**src/rtl/apb_master_pkg.sv**
```systemverilog
// Shared types and default widths for the APB requester controller.
// Width defaults match ADDR_WIDTH / DATA_WIDTH in apb_arch.svh.
package apb_master_pkg;

    localparam int APB_ADDR_WIDTH = 32;
    localparam int APB_DATA_WIDTH = 32;

    typedef enum logic [1:0] {
        IDLE   = 2'd0,
        SETUP  = 2'd1,
        ACCESS = 2'd2
    } apb_mst_state_e;

    typedef struct packed {
        logic [APB_DATA_WIDTH-1:0] rdata;
        logic                      slverr;
        logic                      timeout;
    } apb_mst_rsp_t;

endpackage

```
**src/rtl/apb_master_ctrl.sv**
```systemverilog
// APB4 requester: one command at a time over valid/ready, SETUP/ACCESS on the bus,
// response back over valid/ready, watchdog abort when pready never arrives.
module apb_master_ctrl
    import apb_master_pkg::*;
#(
    parameter int ADDR_WIDTH     = APB_ADDR_WIDTH,
    parameter int DATA_WIDTH     = APB_DATA_WIDTH,
    parameter int STRB_WIDTH     = DATA_WIDTH / 8,
    parameter int TIMEOUT_CYCLES = 16
) (
    input  logic                  clk,
    input  logic                  rst_n,
    input  logic                  cmd_valid,
    output logic                  cmd_ready,
    input  logic                  cmd_write,
    input  logic [ADDR_WIDTH-1:0] cmd_addr,
    input  logic [DATA_WIDTH-1:0] cmd_wdata,
    input  logic [STRB_WIDTH-1:0] cmd_strb,
    output logic                  rsp_valid,
    input  logic                  rsp_ready,
    output logic [DATA_WIDTH-1:0] rsp_rdata,
    output logic                  rsp_slverr,
    output logic                  rsp_timeout,
    output logic                  psel,
    output logic                  penable,
    output logic                  pwrite,
    output logic [ADDR_WIDTH-1:0] paddr,
    output logic [DATA_WIDTH-1:0] pwdata,
    output logic [STRB_WIDTH-1:0] pstrb,
    input  logic [DATA_WIDTH-1:0] prdata,
    input  logic                  pready,
    input  logic                  pslverr,
    output logic [1:0]            dbg_state
);

    localparam int CNT_W = $clog2(TIMEOUT_CYCLES + 1);
    localparam logic [CNT_W-1:0] CNT_LAST = CNT_W'(TIMEOUT_CYCLES - 1);
    localparam logic [CNT_W-1:0] CNT_MAX  = CNT_W'(TIMEOUT_CYCLES);

    apb_mst_state_e        state_q, state_d;
    logic [CNT_W-1:0]      cnt_q, cnt_d;
    logic                  psel_q, psel_d, penable_q, penable_d, pwrite_q, pwrite_d;
    logic [ADDR_WIDTH-1:0] paddr_q, paddr_d;
    logic [DATA_WIDTH-1:0] pwdata_q, pwdata_d;
    logic [STRB_WIDTH-1:0] pstrb_q, pstrb_d;
    logic                  rsp_valid_q, rsp_valid_d;
    logic [DATA_WIDTH-1:0] rsp_rdata_q, rsp_rdata_d;
    logic                  rsp_slverr_q, rsp_slverr_d, rsp_timeout_q, rsp_timeout_d;

    // Valid/ready: a beat transfers on any rising edge where valid & ready are both 1;
    // valid is held with stable payload until that edge, ready may change freely.
    assign cmd_ready = rst_n & (state_q == IDLE) & (~rsp_valid_q | rsp_ready);

    always_comb begin
        state_d       = state_q;
        cnt_d         = cnt_q;
        psel_d        = psel_q;
        penable_d     = penable_q;
        pwrite_d      = pwrite_q;
        paddr_d       = paddr_q;
        pwdata_d      = pwdata_q;
        pstrb_d       = pstrb_q;
        rsp_valid_d   = rsp_valid_q & ~rsp_ready;
        rsp_rdata_d   = rsp_rdata_q;
        rsp_slverr_d  = rsp_slverr_q;
        rsp_timeout_d = rsp_timeout_q;

        unique case (state_q)
            IDLE: begin
                cnt_d = '0;
                if (cmd_valid && cmd_ready) begin
                    psel_d   = 1'b1;
                    pwrite_d = cmd_write;
                    paddr_d  = cmd_addr;
                    pwdata_d = cmd_wdata;
                    pstrb_d  = cmd_write ? cmd_strb : '0;
                    state_d  = SETUP;
                end
            end
            SETUP: begin
                cnt_d     = '0;
                penable_d = 1'b1;
                state_d   = ACCESS;
            end
            ACCESS: begin
                cnt_d = (cnt_q == CNT_MAX) ? cnt_q : cnt_q + 1'b1;
                if (pready || cnt_q == CNT_LAST) begin
                    // Completion and abort share the response path; pready wins on the last cycle.
                    rsp_valid_d   = 1'b1;
                    rsp_slverr_d  = pready ? pslverr : 1'b1;
                    rsp_timeout_d = ~pready;
                    rsp_rdata_d   = (pready && !pwrite_q && !pslverr) ? prdata : '0;
                    psel_d        = 1'b0;
                    penable_d     = 1'b0;
                    pwrite_d      = 1'b0;
                    paddr_d       = '0;
                    pwdata_d      = '0;
                    pstrb_d       = '0;
                    cnt_d         = '0;
                    state_d       = IDLE;
                end
            end
            default: state_d = IDLE;
        endcase
    end

    always_ff @(posedge clk) begin
        if (!rst_n) begin
            state_q       <= IDLE;
            cnt_q         <= '0;
            psel_q        <= 1'b0;
            penable_q     <= 1'b0;
            pwrite_q      <= 1'b0;
            paddr_q       <= '0;
            pwdata_q      <= '0;
            pstrb_q       <= '0;
            rsp_valid_q   <= 1'b0;
            rsp_rdata_q   <= '0;
            rsp_slverr_q  <= 1'b0;
            rsp_timeout_q <= 1'b0;
        end else begin
            state_q       <= state_d;
            cnt_q         <= cnt_d;
            psel_q        <= psel_d;
            penable_q     <= penable_d;
            pwrite_q      <= pwrite_d;
            paddr_q       <= paddr_d;
            pwdata_q      <= pwdata_d;
            pstrb_q       <= pstrb_d;
            rsp_valid_q   <= rsp_valid_d;
            rsp_rdata_q   <= rsp_rdata_d;
            rsp_slverr_q  <= rsp_slverr_d;
            rsp_timeout_q <= rsp_timeout_d;
        end
    end

    assign psel        = psel_q;
    assign penable     = penable_q;
    assign pwrite      = pwrite_q;
    assign paddr       = paddr_q;
    assign pwdata      = pwdata_q;
    assign pstrb       = pstrb_q;
    assign rsp_valid   = rsp_valid_q;
    assign rsp_rdata   = rsp_rdata_q;
    assign rsp_slverr  = rsp_slverr_q;
    assign rsp_timeout = rsp_timeout_q;
    assign dbg_state   = state_q;

endmodule
```
**config.mk**
```make
export PLATFORM = ihp-sg13g2
export DESIGN_NAME = apb_master_ctrl
export DESIGN_NICKNAME = d
export VERILOG_FILES = /design/src/rtl/apb_master_pkg.sv /design/src/rtl/apb_master_ctrl.sv
export SDC_FILE = /design/constraint.sdc
export NUM_CORES = 1
export LEC_CHECK = 0
export BUFFER_PORTS_ARGS = -buffer_cell sg13g2_buf_2
export CAP_MARGIN = 5
export CORE_AREA = 30 30 167 170
export CTS_CLUSTER_DIAMETER = 60
export DETAILED_ROUTE_END_ITERATION = 10
export DIE_AREA = 0 0 197 200
export PLACE_DENSITY = 0.82
export SLEW_MARGIN = 20
export SYNTH_ARGS = -nofsm -noshare
export SYNTH_HDL_FRONTEND = slang
export SYNTH_SLANG_ARGS = --single-unit
```
**constraint.sdc**
```tcl
create_clock -name clk -period 1.4 [get_ports clk]
set_clock_uncertainty 0.05 [all_clocks]
set_input_delay 0.28 -clock clk [delete_from_list [all_inputs] [get_ports clk]]
set_output_delay 0.28 -clock clk [all_outputs]
set_load 0.05 [all_outputs]
```
==> results of run 1 <==
-- critical path, delay by kind of cell --
kind | cells | cell delay, ps
buffers and inverters | 3 | 600
and+or+nand+nor | 1 | 130
-- power by group --
group / switching [W] / internal (W) / total (W)
clock network: 0.00109 / 0.00173 / 0.00282
registers: 0.0000648 / 0.00456 / 0.00463
logic: 0.000659 / 0.000416 / 0.00107
total: 0.00182 / 0.00670 / 0.00852
-- per-layer routing --
| metal | track usage | wire [µm] | vias to the layer above |
|---|---|---|---|
| Metal3 | 0.1453 | 12330 | 317 |
| Metal2 | 0.2842 | 17250 | 2738 |
| Metal4 | 0.008065 | 2259 | 6 |
| Metal5 | 0 | 57 | - |
| Metal1 | - | - | 2719 |
-- stage by stage --
step,util,cell area (µm²),total power [W]
2_1_floorplan,-,9763,0.005166
3_3_place_gp,0.6422,11910,0.005492
3_5_place_dp,0.6426,11920,0.005508
4_1_cts,0.7671,14230,0.008380
5_1_grt,0.7787,14440,0.008772
6_report,0.7787,14440,0.008522
-- state kept, by name, indices dropped and copies added (netlist names) --
register     cells
penable          1
rsp_valid        1
rsp_rdata       32
pwrite           1
rsp_timeout      1
pwdata          32
dbg_state        2
cnt_q            5
rsp_slverr       1
pstrb            4
paddr           32
psel             1
-- final cells by class --
type / instances / area (µm²)
clock inverters: 15 / 81.65
fillers: 682 / 4106
clock buffers: 49 / 856.4
flip-flops and latches: 113 / 5538
tie cells: 113 / 820.1
inverters: 72 / 393.7
multi-input cells: 287 / 2589
repair buffers: 380 / 4166
-- repair_timing --
item | CTS | global route
setup endpoints to repair | 0 | 26
setup buffers | 0 | 2
endpoints found under the hold margin | 84 | 11
hold buffers | 84 | 11
gates resized for setup | 0 | 7
-- Yosys cell counts (2+ instances only) --
cell | number | share of area
nand3_1 | 3 | 0.0030
or4_1 | 2 | 0.0032
buf_8 | 4 | 0.011
nand2_1 | 74 | 0.060
a21oi_1 | 43 | 0.044
buf_2 | 12 | 0.012
buf_1 | 15 | 0.012
inv_1 | 71 | 0.043
a221oi_1 | 2 | 0.0032
buf_4 | 8 | 0.013
o21ai_1 | 107 | 0.11
nand2b_1 | 4 | 0.0041
dfrbpq_1 | 113 | 0.62
nor2_1 | 3 | 0.0024
nand4_1 | 40 | 0.049
-- how the worst max path moves through the flow --
stage,end,start,slack (ps)
global route,cmd_ready,dbg_state[0],10
floorplan,pstrb[0],dbg_state[0],160
CTS,cmd_ready,dbg_state[0],40
finish,cmd_ready,rst_n,60
global placement,paddr[21],rsp_ready,80
detailed placement,paddr[11],rsp_ready,50
-- logic make-up after synthesis --
logic type      Yosys count
compound gates          153
buf+inv                 111
flops                   113
other cells               1
simple gates            134
==> reports/results.tsv, run 1 <==
stage	metric	value	unit
finish	Finished Layout Cells	1029	
drt	DRT Pass-1 Iters	4	
run_status	outcome	finished with violations	
synthesis	top_reg_cell synth	dfrbpq_1	
synthesis	mux cell area share after synthesis	0	
die	Die Ht	200	µm
die	Top Ports	216	
setup_path	Critical Path Slowest Stage Cell	dlygate4sd3_1	
drt	drt total wl	31910	µm
timing	Slew @ Worst Pin	358.3	ps
global_routing	Tot GR Track Use	0.1050	
clock_network	clock buffer depth	3	
power	LEAKAGE	394.8	nW
finish	Final #Nets	1123	
synthesis	Post-Syn Area	8950	µm²
global_routing	largest net degree at the start of global routing	17	
synthesis	Compound-Gate Fraction of Synth Area	0.1569	
place	HPWL Detailed	19930	µm
min_path	hold path endpoint	rsp_rdata[9]	
die	Die W	197	µm
place	Placer Congestion	0.6076	
synthesis	Syn Area/Cell	17.48	µm²
finish	commonest non-fill, non-tap cell in the layout	buf_2	
timing	period utilisation layout	0.9573	
min_path	min-delay worst type	in2reg	
synthesis	flops & latches, synth	113	
die	Initial Util	0.4825	
global_routing	GRT overflow	0	
power	Power Density	590.0	nW/µm²
global_routing	initial antenna violation count	0	
drt	total number of vias	5780	
finish	layout cell share with drive strength beyond 1	0.2915	
setup_path	required time of the critical path	1070	ps
timing	slack of the critical path	59.77	ps
synthesis	Cells after Synth	512	
global_routing	number of global-route vias before repair	5678	
setup_path	reg2reg start	cnt_q[1]	
clock_network	Clock Latency Late Sink	410	ps
synthesis	Yosys Warn Count	1	
synthesis	largest family of logic cells by synthesized area	compound AO/OA/AOI/OAI gates	
timing	pins over their fanout limit	1	
drt	Post-DRT Antenna Nets	0	
finish	area grow syn2layout	61.38	%
setup_path	Crit Path Class	in2out	
timing	Max Slew Vio Count	0	
timing	Max Fclk	0.7461	GHz
setup_path	Setup crit start kind	primary input	
die	die area	39400	µm²
setup_path	reg2reg path depth	7	
setup_path	terminus of the critical flop-to-flop path	rsp_rdata[5]	
min_path	hold path start	prdata[9]	
setup_path	CP max stage delay	360	ps
drt	routed vias/inst	5.617	
setup_path	Crit. End Element	primary output	
timing	Total Negative Setup Slacks	0	ps
min_path	Worst Hold Depth	3	
setup_path	critical-path cell list	dlygate4sd3_1 > buf_2 > and3_1 > buf_4	
setup_path	CP arrival	1010	ps
timing	Slew Limit Headroom	0.8571	
clock_network	CTS tree	built	
finish	leading cell types in the layout, fill and taps excluded	236 x buf_2, 113 x tiehi, 112 x dfrbpq_1	
drt	DRC errors left	0	
run	Max Cap Viol	0	
die	Core Area	18550	µm²
clock_network	H-tree lvl count	5	
timing	Final Hold Fails	0	
clock_network	Root Driver	buf_4	
power	maximum VDD drop	0.01099	V
clock_network	clock-pin slew of the registers on the worst-case setup and hold paths	30	ps
synthesis	post-synthesis xor/xnor area fraction	0	
global_routing	first-pass GRT wire length	45080	µm
synthesis	simple-gate area share of the yosys netlist	0.1320	
run_status	failing checks	max-fanout violations	
die	row cnt	36	
timing	RSZ-0062 raised after global routing	no	
clock_network	clk sinks	113	
die	Tapcell Cnt	0	
clock_network	number of buffers created by CTS	49	
finish	Inserted Diodes	0	
place	dpl ws	53.52	ps
drt	Starting DRT DRC Count	560	
timing	Final Critical Period	1340	ps
setup_path	critical path peak fanout	7	
synthesis	Seq/Total Area, Yosys	0.6185	
timing	final-report setup violation count	0	
timing	Hold Slack	14.74	ps
synthesis	Distinct cells, synth	26	
place	placed cells	868	
drt	drt wl/cell	31.01	µm
setup_path	R2R setup slack	80	ps
place	PortBufs	215	
No activity file was read; power rests on OpenSTA's default activity.
==> inputs of run 2 (changes only) <==
--- a/config.mk
+++ b/config.mk
@@ -5,13 +5,15 @@
 export SDC_FILE = /design/constraint.sdc
 export NUM_CORES = 1
 export LEC_CHECK = 0
+export ABC_AREA = 1
 export BUFFER_PORTS_ARGS = -buffer_cell sg13g2_buf_2
 export CAP_MARGIN = 5
-export CORE_AREA = 30 30 167 170
+export CORE_AREA = 18 18 158 161
 export CTS_CLUSTER_DIAMETER = 60
 export DETAILED_ROUTE_END_ITERATION = 10
-export DIE_AREA = 0 0 197 200
+export DIE_AREA = 0 0 176 179
 export PLACE_DENSITY = 0.82
+export SKIP_LAST_GASP = 1
 export SLEW_MARGIN = 20
 export SYNTH_ARGS = -nofsm -noshare
 export SYNTH_HDL_FRONTEND = slang
==> run 2 against run 1 <==
Against the previous run: the run still ends with max-fanout violations unresolved; highest routed layer is now Metal4; worst hold slack better by 19 ps; core utilization down 5.5 points; wire length is 26% lower; register-to-register slack better by 20 ps; combinational power is 17% lower; final area is 2.2% lower; critical path depth fell by 1; synthesized cell count up 4.1%; largest power group is now clock; cell count down 6.8%; setup slack better by 3.5 ps; clock-buffer cell count is the same.
==> reports/results.tsv, run 2 <==
stage	metric	value	unit	change
synthesis	Syn Area/Cell	17.99	µm²	+2.9%
die	Die Ht	179	µm	-11%
finish	leading cell types in the layout, fill and taps excluded	220 x buf_2, 113 x tiehi, 110 x dfrbpq_1		
drt	wl on Metal2	12460	µm	-28%
synthesis	Seq/Total Area, Yosys	0.5774		-0.04108
timing	Max Fclk	0.7481	GHz	+0.26%
global_routing	number of global-route vias before repair	5255		-7.4%
drt	Post-DRT Antenna Nets	0		unchanged
finish	final instance area	14130	µm²	-2.2%
setup_path	Setup crit start kind	flop		
setup_path	CP arrival	1010	ps	about the same
setup_path	required time of the critical path	1070	ps	about the same
clock_network	H-tree lvl count	5		unchanged
synthesis	Synth area leaders	dfrbpq_1 58%, a21oi_1 5.9%, nand2_1 5.7%, nand3_1 5.4%, a21oi_2 4.2%		
setup_path	reg2reg start	cnt_q[0]		
die	Top Ports	216		unchanged
timing	Slew Limit Headroom	0.9072		+0.05013
synthesis	flops & latches, synth	113		unchanged
global_routing	GRT overflow	0		unchanged
global_routing	initial antenna violation count	0		unchanged
global_routing	first-pass GRT wire length	35720	µm	-21%
clock_network	number of buffers created by CTS	49		unchanged
global_routing	largest net degree at the start of global routing	17		unchanged
die	Tapcell Cnt	0		unchanged
setup_path	reg2reg path depth	10		+3
synthesis	Post-Syn Area	9587	µm²	+7.1%
place	placed cells	893		+2.9%
synthesis	most numerous cell in the Yosys netlist	dfrbpq_1		
timing	Total Negative Setup Slacks	0	ps	unchanged
drt	drt total wl	23610	µm	-26%
clock_network	Root Driver	buf_8		
synthesis	Synth area leader	dfrbpq_1		
timing	Hold Slack	33.65	ps	+18.91 ps
timing	slack of the critical path	63.27	ps	+3.504 ps
place	HPWL Detailed	18180	µm	-8.8%
synthesis	Post-synth top cells	113 x dfrbpq_1, 75 x nand2_1, 62 x a21oi_1		
drt	Metal3 WL	10770	µm	-13%
drt	Starting DRT DRC Count	179		-68%
die	die area	31500	µm²	-20%
drt	DRT Pass-1 Iters	5		+1
drt	total number of vias	4889		-15%
clock_network	post-cts hold buffer count	0		-100%
setup_path	Crit Path Class	reg2out		
synthesis	top_reg_cell synth	dfrbpq_1		
min_path	min-delay worst type	in2reg		
min_path	hold path endpoint	pwdata[3]		
die	Initial Util	0.4908		+0.008267
die	Core Area	19540	µm²	+5.3%
global_routing	Tot GR Track Use	0.1003		-0.004646
finish	commonest non-fill, non-tap cell in the layout	buf_2		
setup_path	critical path peak fanout	7		unchanged
run	Max Cap Viol	0		unchanged
clock_network	clk sinks	113		unchanged
run_status	outcome	finished with violations		
clock_network	CTS tree	built		
timing	final-report setup violation count	0		unchanged
setup_path	Crit. End Element	primary output		
place	PortBufs	215		unchanged
finish	area grow syn2layout	47.37	%	
finish	Final #Nets	1053		-6.2%
timing	Slew @ Worst Pin	232.6	ps	-125.7 ps
setup_path	R2R setup slack	100	ps	+20 ps
synthesis	Cells after Synth	533		+4.1%
place	dpl ws	23.00	ps	-30.52 ps
power	maximum VDD drop	0.007345	V	-33%
timing	period utilisation layout	0.9548		-0.002503
min_path	hold path start	cmd_wdata[3]		
synthesis	Distinct cells, synth	23		-12%
synthesis	Synth top area share	0.5774		-0.04108
drt	routed vias/inst	5.098		-9.2%
drt	drt wl/cell	24.62	µm	-21%
timing	pins over their fanout limit	1		unchanged
die	row cnt	37		+2.8%
min_path	Worst Hold Depth	3		unchanged
finish	Inserted Diodes	0		unchanged
run_status	failing checks	max-fanout violations		
place	Placer Congestion	0.5761		-5.2%
finish	layout cell share with drive strength beyond 1	0.3743		+0.08280
timing	Final Critical Period	1337	ps	-3.504 ps
timing	Final Hold Fails	0		unchanged
die	Die W	176	µm	-11%
drt	DRC errors left	0		unchanged
finish	Finished Layout Cells	959		-6.8%
setup_path	terminus of the critical flop-to-flop path	rsp_rdata[18]		
timing	Max Slew Vio Count	0		unchanged
finish	# fillers	891		+31%
timing	RSZ-0062 raised after global routing	no		
synthesis	Yosys Warn Count	1		unchanged
drt	WL Metal4	380	µm	-83%
clock_network	clock buffer depth	3		unchanged
power	LEAKAGE	451.2	nW	+14%
clock_network	Clock Latency Late Sink	360	ps	-50 ps
clock_network	clock-pin slew of the registers on the worst-case setup and hold paths	20	ps	about the same
place	placed inst area	12500	µm²	+4.9%
power	Power Density	726.9	nW/µm²	+23%
[run 2: cell types whose count changed in the layout (fill, tap and decap cells not counted), moves of 19 or more]
| cell | before | now |
|---|---|---|
| nand3_1 | 3 | 57 |
| nor3_1 | 1 | 33 |
| o21ai_1 | 107 | 19 |
| dlygate4sd3_1 | 95 | 0 |
| buf_8 | 21 | 44 |
| inv_1 | 86 | 26 |
| a21oi_1 | 43 | 62 |
| nand2_2 | 0 | 35 |
| buf_4 | 38 | 7 |
| a21oi_2 | 1 | 28 |
| nand4_1 | 40 | 1 |
| nor2_1 | 3 | 39 |
[run 2: stage by stage]
stage / util / total power (W)
global route: 0.7232 / 0.01056
floorplan: - / 0.005215
global placement: 0.6400 / 0.005518
finish: 0.7232 / 0.01027
detailed placement: 0.6400 / 0.005531
CTS: 0.7216 / 0.01030
[run 2: worst max-delay path by stage]
stage / startpoint / endpoint / cells after the start / slack [ps]
floorplan: rst_n / paddr[29] / 10 / -110
global placement: rst_n / pwdata[9] / 8 / 70
detailed placement: rst_n / pwdata[15] / 8 / 20
CTS: cnt_q[0] / rsp_rdata[18] / 10 / 30
global route: dbg_state[0] / cmd_ready / 3 / 2
finish: dbg_state[1] / cmd_ready / 3 / 60
[run 2: what timing repair did]
| item | in CTS | in global routing |
|---|---|---|
| gates resized for setup | 0 | 6 |
| endpoints found under the setup margin | 1 | 53 |
| setup buffers | 1 | 1 |
| pin swaps | 0 | 1 |
[run 2: cell families (layout without fill, tap and decap cells)]
kind of cell,Yosys count,count (layout),synth area share
xor+xnor,1,1,0.001514
buf+inv,57,371,0.07532
flops,113,113,0.5774
compound gates,109,109,0.1190
simple gates,252,252,0.2260
other cells,1,113,0.0007570
[run 2: worst max-delay path, cell delays in order (launching register included)]
cell and delay [ps]:
dfrbpq_2 220, nor4_2 160, buf_1 120, buf_4 140
[run 2: per-layer routing]
| metal | GRT usage | share of wire | up-vias |
|---|---|---|---|
| Metal2 | 0.2506 | 0.53 | 2205 |
| Metal4 | 0.001173 | 0.016 | 0 |
| Metal1 | - | - | 2616 |
| Metal3 | 0.1606 | 0.46 | 68 |
| Metal5 | 0 | 0 | - |
[run 2: report_power, final]
part | switching [W] | internal, W
Sequential | 0.0000556 | 0.00457
Combinational | 0.000582 | 0.000303
Clock | 0.00135 | 0.00341
[run 2: cell type report]
| cell class | count | area (µm²) | share of cell area |
|---|---|---|---|
| sequential | 113 | 5541 | 0.3922 |
| multi-input combinational | 362 | 3333 | 0.2359 |
| timing repair buffer | 293 | 2756 | 0.1951 |
| clock buffer | 49 | 1504 | 0.1065 |
| tie | 113 | 820.1 | 0.05805 |
| inverter | 14 | 92.53 | 0.006549 |
| clock inverter | 15 | 81.65 | 0.005779 |
==> inputs of run 3 (changes only) <==
--- a/config.mk
+++ b/config.mk
@@ -6,7 +6,7 @@
 export NUM_CORES = 1
 export LEC_CHECK = 0
 export ABC_AREA = 1
-export BUFFER_PORTS_ARGS = -buffer_cell sg13g2_buf_2
+export BUFFER_PORTS_ARGS = -buffer_cell sg13g2_buf_4
 export CAP_MARGIN = 5
 export CORE_AREA = 18 18 158 161
 export CTS_CLUSTER_DIAMETER = 60
==> run 3 against run 2 <==
Against the previous run: the run still ends with max-fanout violations unresolved; sequential power about the same; critical path depth unchanged; critical path type unchanged; power rose by 0.84%; flip-flop and latch count unchanged; maximum frequency up 0.95%; clock power shrank 1%; sequential share of layout area decreased by 3.0 points; largest cell class unchanged; worst hold slack gained 0.66 ps; wire length grew 0.57%; final area is 8.2% higher; first-iteration DRC count up 3.9%; global-route usage stayed put.
==> reports/results.tsv, run 3 (synthesized netlist as in run 2, its figures left out) <==
stage	metric	value	unit	change
clock_network	Clock Latency Late Sink	360	ps	about the same
timing	pins over their fanout limit	1		unchanged
timing	Slew @ Worst Pin	227.8	ps	-4.873 ps
global_routing	GRT overflow	0		unchanged
drt	drt wl/cell	24.84	µm	+0.88%
timing	final-report setup violation count	0		unchanged
finish	leading cell types in the layout, fill and taps excluded	225 x buf_4, 113 x tiehi, 110 x dfrbpq_1		
global_routing	largest net degree at the start of global routing	17		unchanged
drt	DRT Pass-1 Iters	4		-1
die	Die W	176	µm	unchanged
setup_path	Crit Path Class	reg2out		
global_routing	initial antenna violation count	0		unchanged
clock_network	number of buffers created by CTS	49		unchanged
finish	area grow syn2layout	59.46	%	
finish	Finished Layout Cells	956		-0.31%
setup_path	Crit. End Element	primary output		
die	Core Area	19540	µm²	unchanged
die	Top Ports	216		unchanged
place	placed cells	889		-0.45%
timing	slack of the critical path	75.90	ps	+12.62 ps
global_routing	number of global-route vias before repair	5254		-0.019%
drt	total number of vias	4896		+0.14%
die	Initial Util	0.4908		unchanged
place	dpl ws	-10.92	ps	-33.92 ps
run_status	failing checks	max-fanout violations		
drt	Starting DRT DRC Count	186		+3.9%
timing	Hold Slack	34.31	ps	+0.6601 ps
setup_path	Setup crit start kind	flop		
min_path	min-delay worst type	in2reg		
clock_network	post-cts hold buffer count	0		unchanged
drt	routed vias/inst	5.121		+0.46%
drt	drt total wl	23750	µm	+0.57%
setup_path	critical path peak fanout	7		unchanged
power	LEAKAGE	418.4	nW	-7.3%
drt	DRC errors left	0		unchanged
global_routing	Tot GR Track Use	0.1003		unchanged
die	die area	31500	µm²	unchanged
timing	Max Slew Vio Count	0		unchanged
timing	period utilisation layout	0.9458		-0.009018
setup_path	CP arrival	990	ps	-20 ps
power	maximum VDD drop	0.01002	V	+36%
timing	Final Critical Period	1324	ps	-12.62 ps
clock_network	Root Driver	buf_8		
timing	Max Fclk	0.7552	GHz	+0.95%
setup_path	required time of the critical path	1070	ps	about the same
run	Max Cap Viol	0		unchanged
place	PortBufs	215		unchanged
die	Die Ht	179	µm	unchanged
clock_network	clock-pin slew of the registers on the worst-case setup and hold paths	20	ps	about the same
power	Power Density	677.5	nW/µm²	-6.8%
finish	commonest non-fill, non-tap cell in the layout	buf_4		
finish	layout cell share with drive strength beyond 1	0.3860		+0.01163
finish	Final #Nets	1050		-0.28%
timing	Final Hold Fails	0		unchanged
place	HPWL Detailed	18930	µm	+4.1%
die	Tapcell Cnt	0		unchanged
place	Placer Congestion	0.5643		-2.0%
timing	Slew Limit Headroom	0.9092		+0.001943
drt	Post-DRT Antenna Nets	0		unchanged
finish	Inserted Diodes	0		unchanged
clock_network	H-tree lvl count	5		unchanged
clock_network	CTS tree	built		
run_status	outcome	finished with violations		
clock_network	clk sinks	113		unchanged
clock_network	clock buffer depth	3		unchanged
die	row cnt	37		unchanged
global_routing	first-pass GRT wire length	35610	µm	-0.30%
run 3: cell types whose count changed in the layout (fill, tap and decap cells not counted):
| cell | change |
|---|---|
| buf_8 | -5 |
| buf_16 | +1 |
| nand2_1 | +1 |
| buf_1 | -10 |
| buf_2 | -207 |
| nand2_2 | -1 |
| a21oi_2 | +4 |
| a21oi_1 | -4 |
| buf_4 | +218 |
run 3: through the flow:
| stage | util | total power, W | setup TNS (ps) | cell area, µm² |
|---|---|---|---|---|
| floorplan | - | 0.005215 | -5923 | 10400 |
| global placement | 0.6970 | 0.005648 | 0 | 13620 |
| detailed placement | 0.6970 | 0.005670 | -13.35 | 13620 |
| CTS | 0.7782 | 0.01039 | 0 | 15200 |
| global route | 0.7826 | 0.01068 | -54.95 | 15290 |
| finish | 0.7826 | 0.01036 | 0 | 15290 |
run 3: what timing repair did:
action,in CTS,in global routing
gates resized for setup,0,16
setup buffers,0,4
setup endpoints to repair,0,58
run 3: worst paths after layout:
check               start            to  slack, ps  cells after the start
max          dbg_state[1]     cmd_ready         80                      3
max reg2reg      cnt_q[1]  rsp_rdata[9]         90                     10
min          cmd_wdata[7]     pwdata[7]         30                      3
min reg2reg      cnt_q[4]      cnt_q[4]        240                      2
run 3: critical path, stage by stage, from the launching register on:
cell and delay, ps:
dfrbpq_2 220, nor4_2 170, buf_1 110, buf_4 130
run 3: cell type report:
class                      count  area [µm²]
multi-input combinational    362        3351
fill                         751        4248
clock inverter                15       81.65
clock buffer                  49        1504
inverter                      14       92.53
sequential                   113        5541
timing repair buffer         290        3897
tie                          113       820.1
run 3: power breakdown:
group          internal [W]  switching (W)  total (W)
Combinational      0.000432       0.000586    0.00102
Clock               0.00341        0.00129    0.00470
Sequential          0.00457      0.0000613    0.00464
Total               0.00842        0.00194     0.0104
run 3: layer usage:
| metal | global-route usage | wire, µm |
|---|---|---|
| Metal3 | 0.1622 | 10670 |
| Metal2 | 0.2480 | 12490 |
| Metal5 | 0 | 0 |
| Metal4 | 0.001760 | 583 |
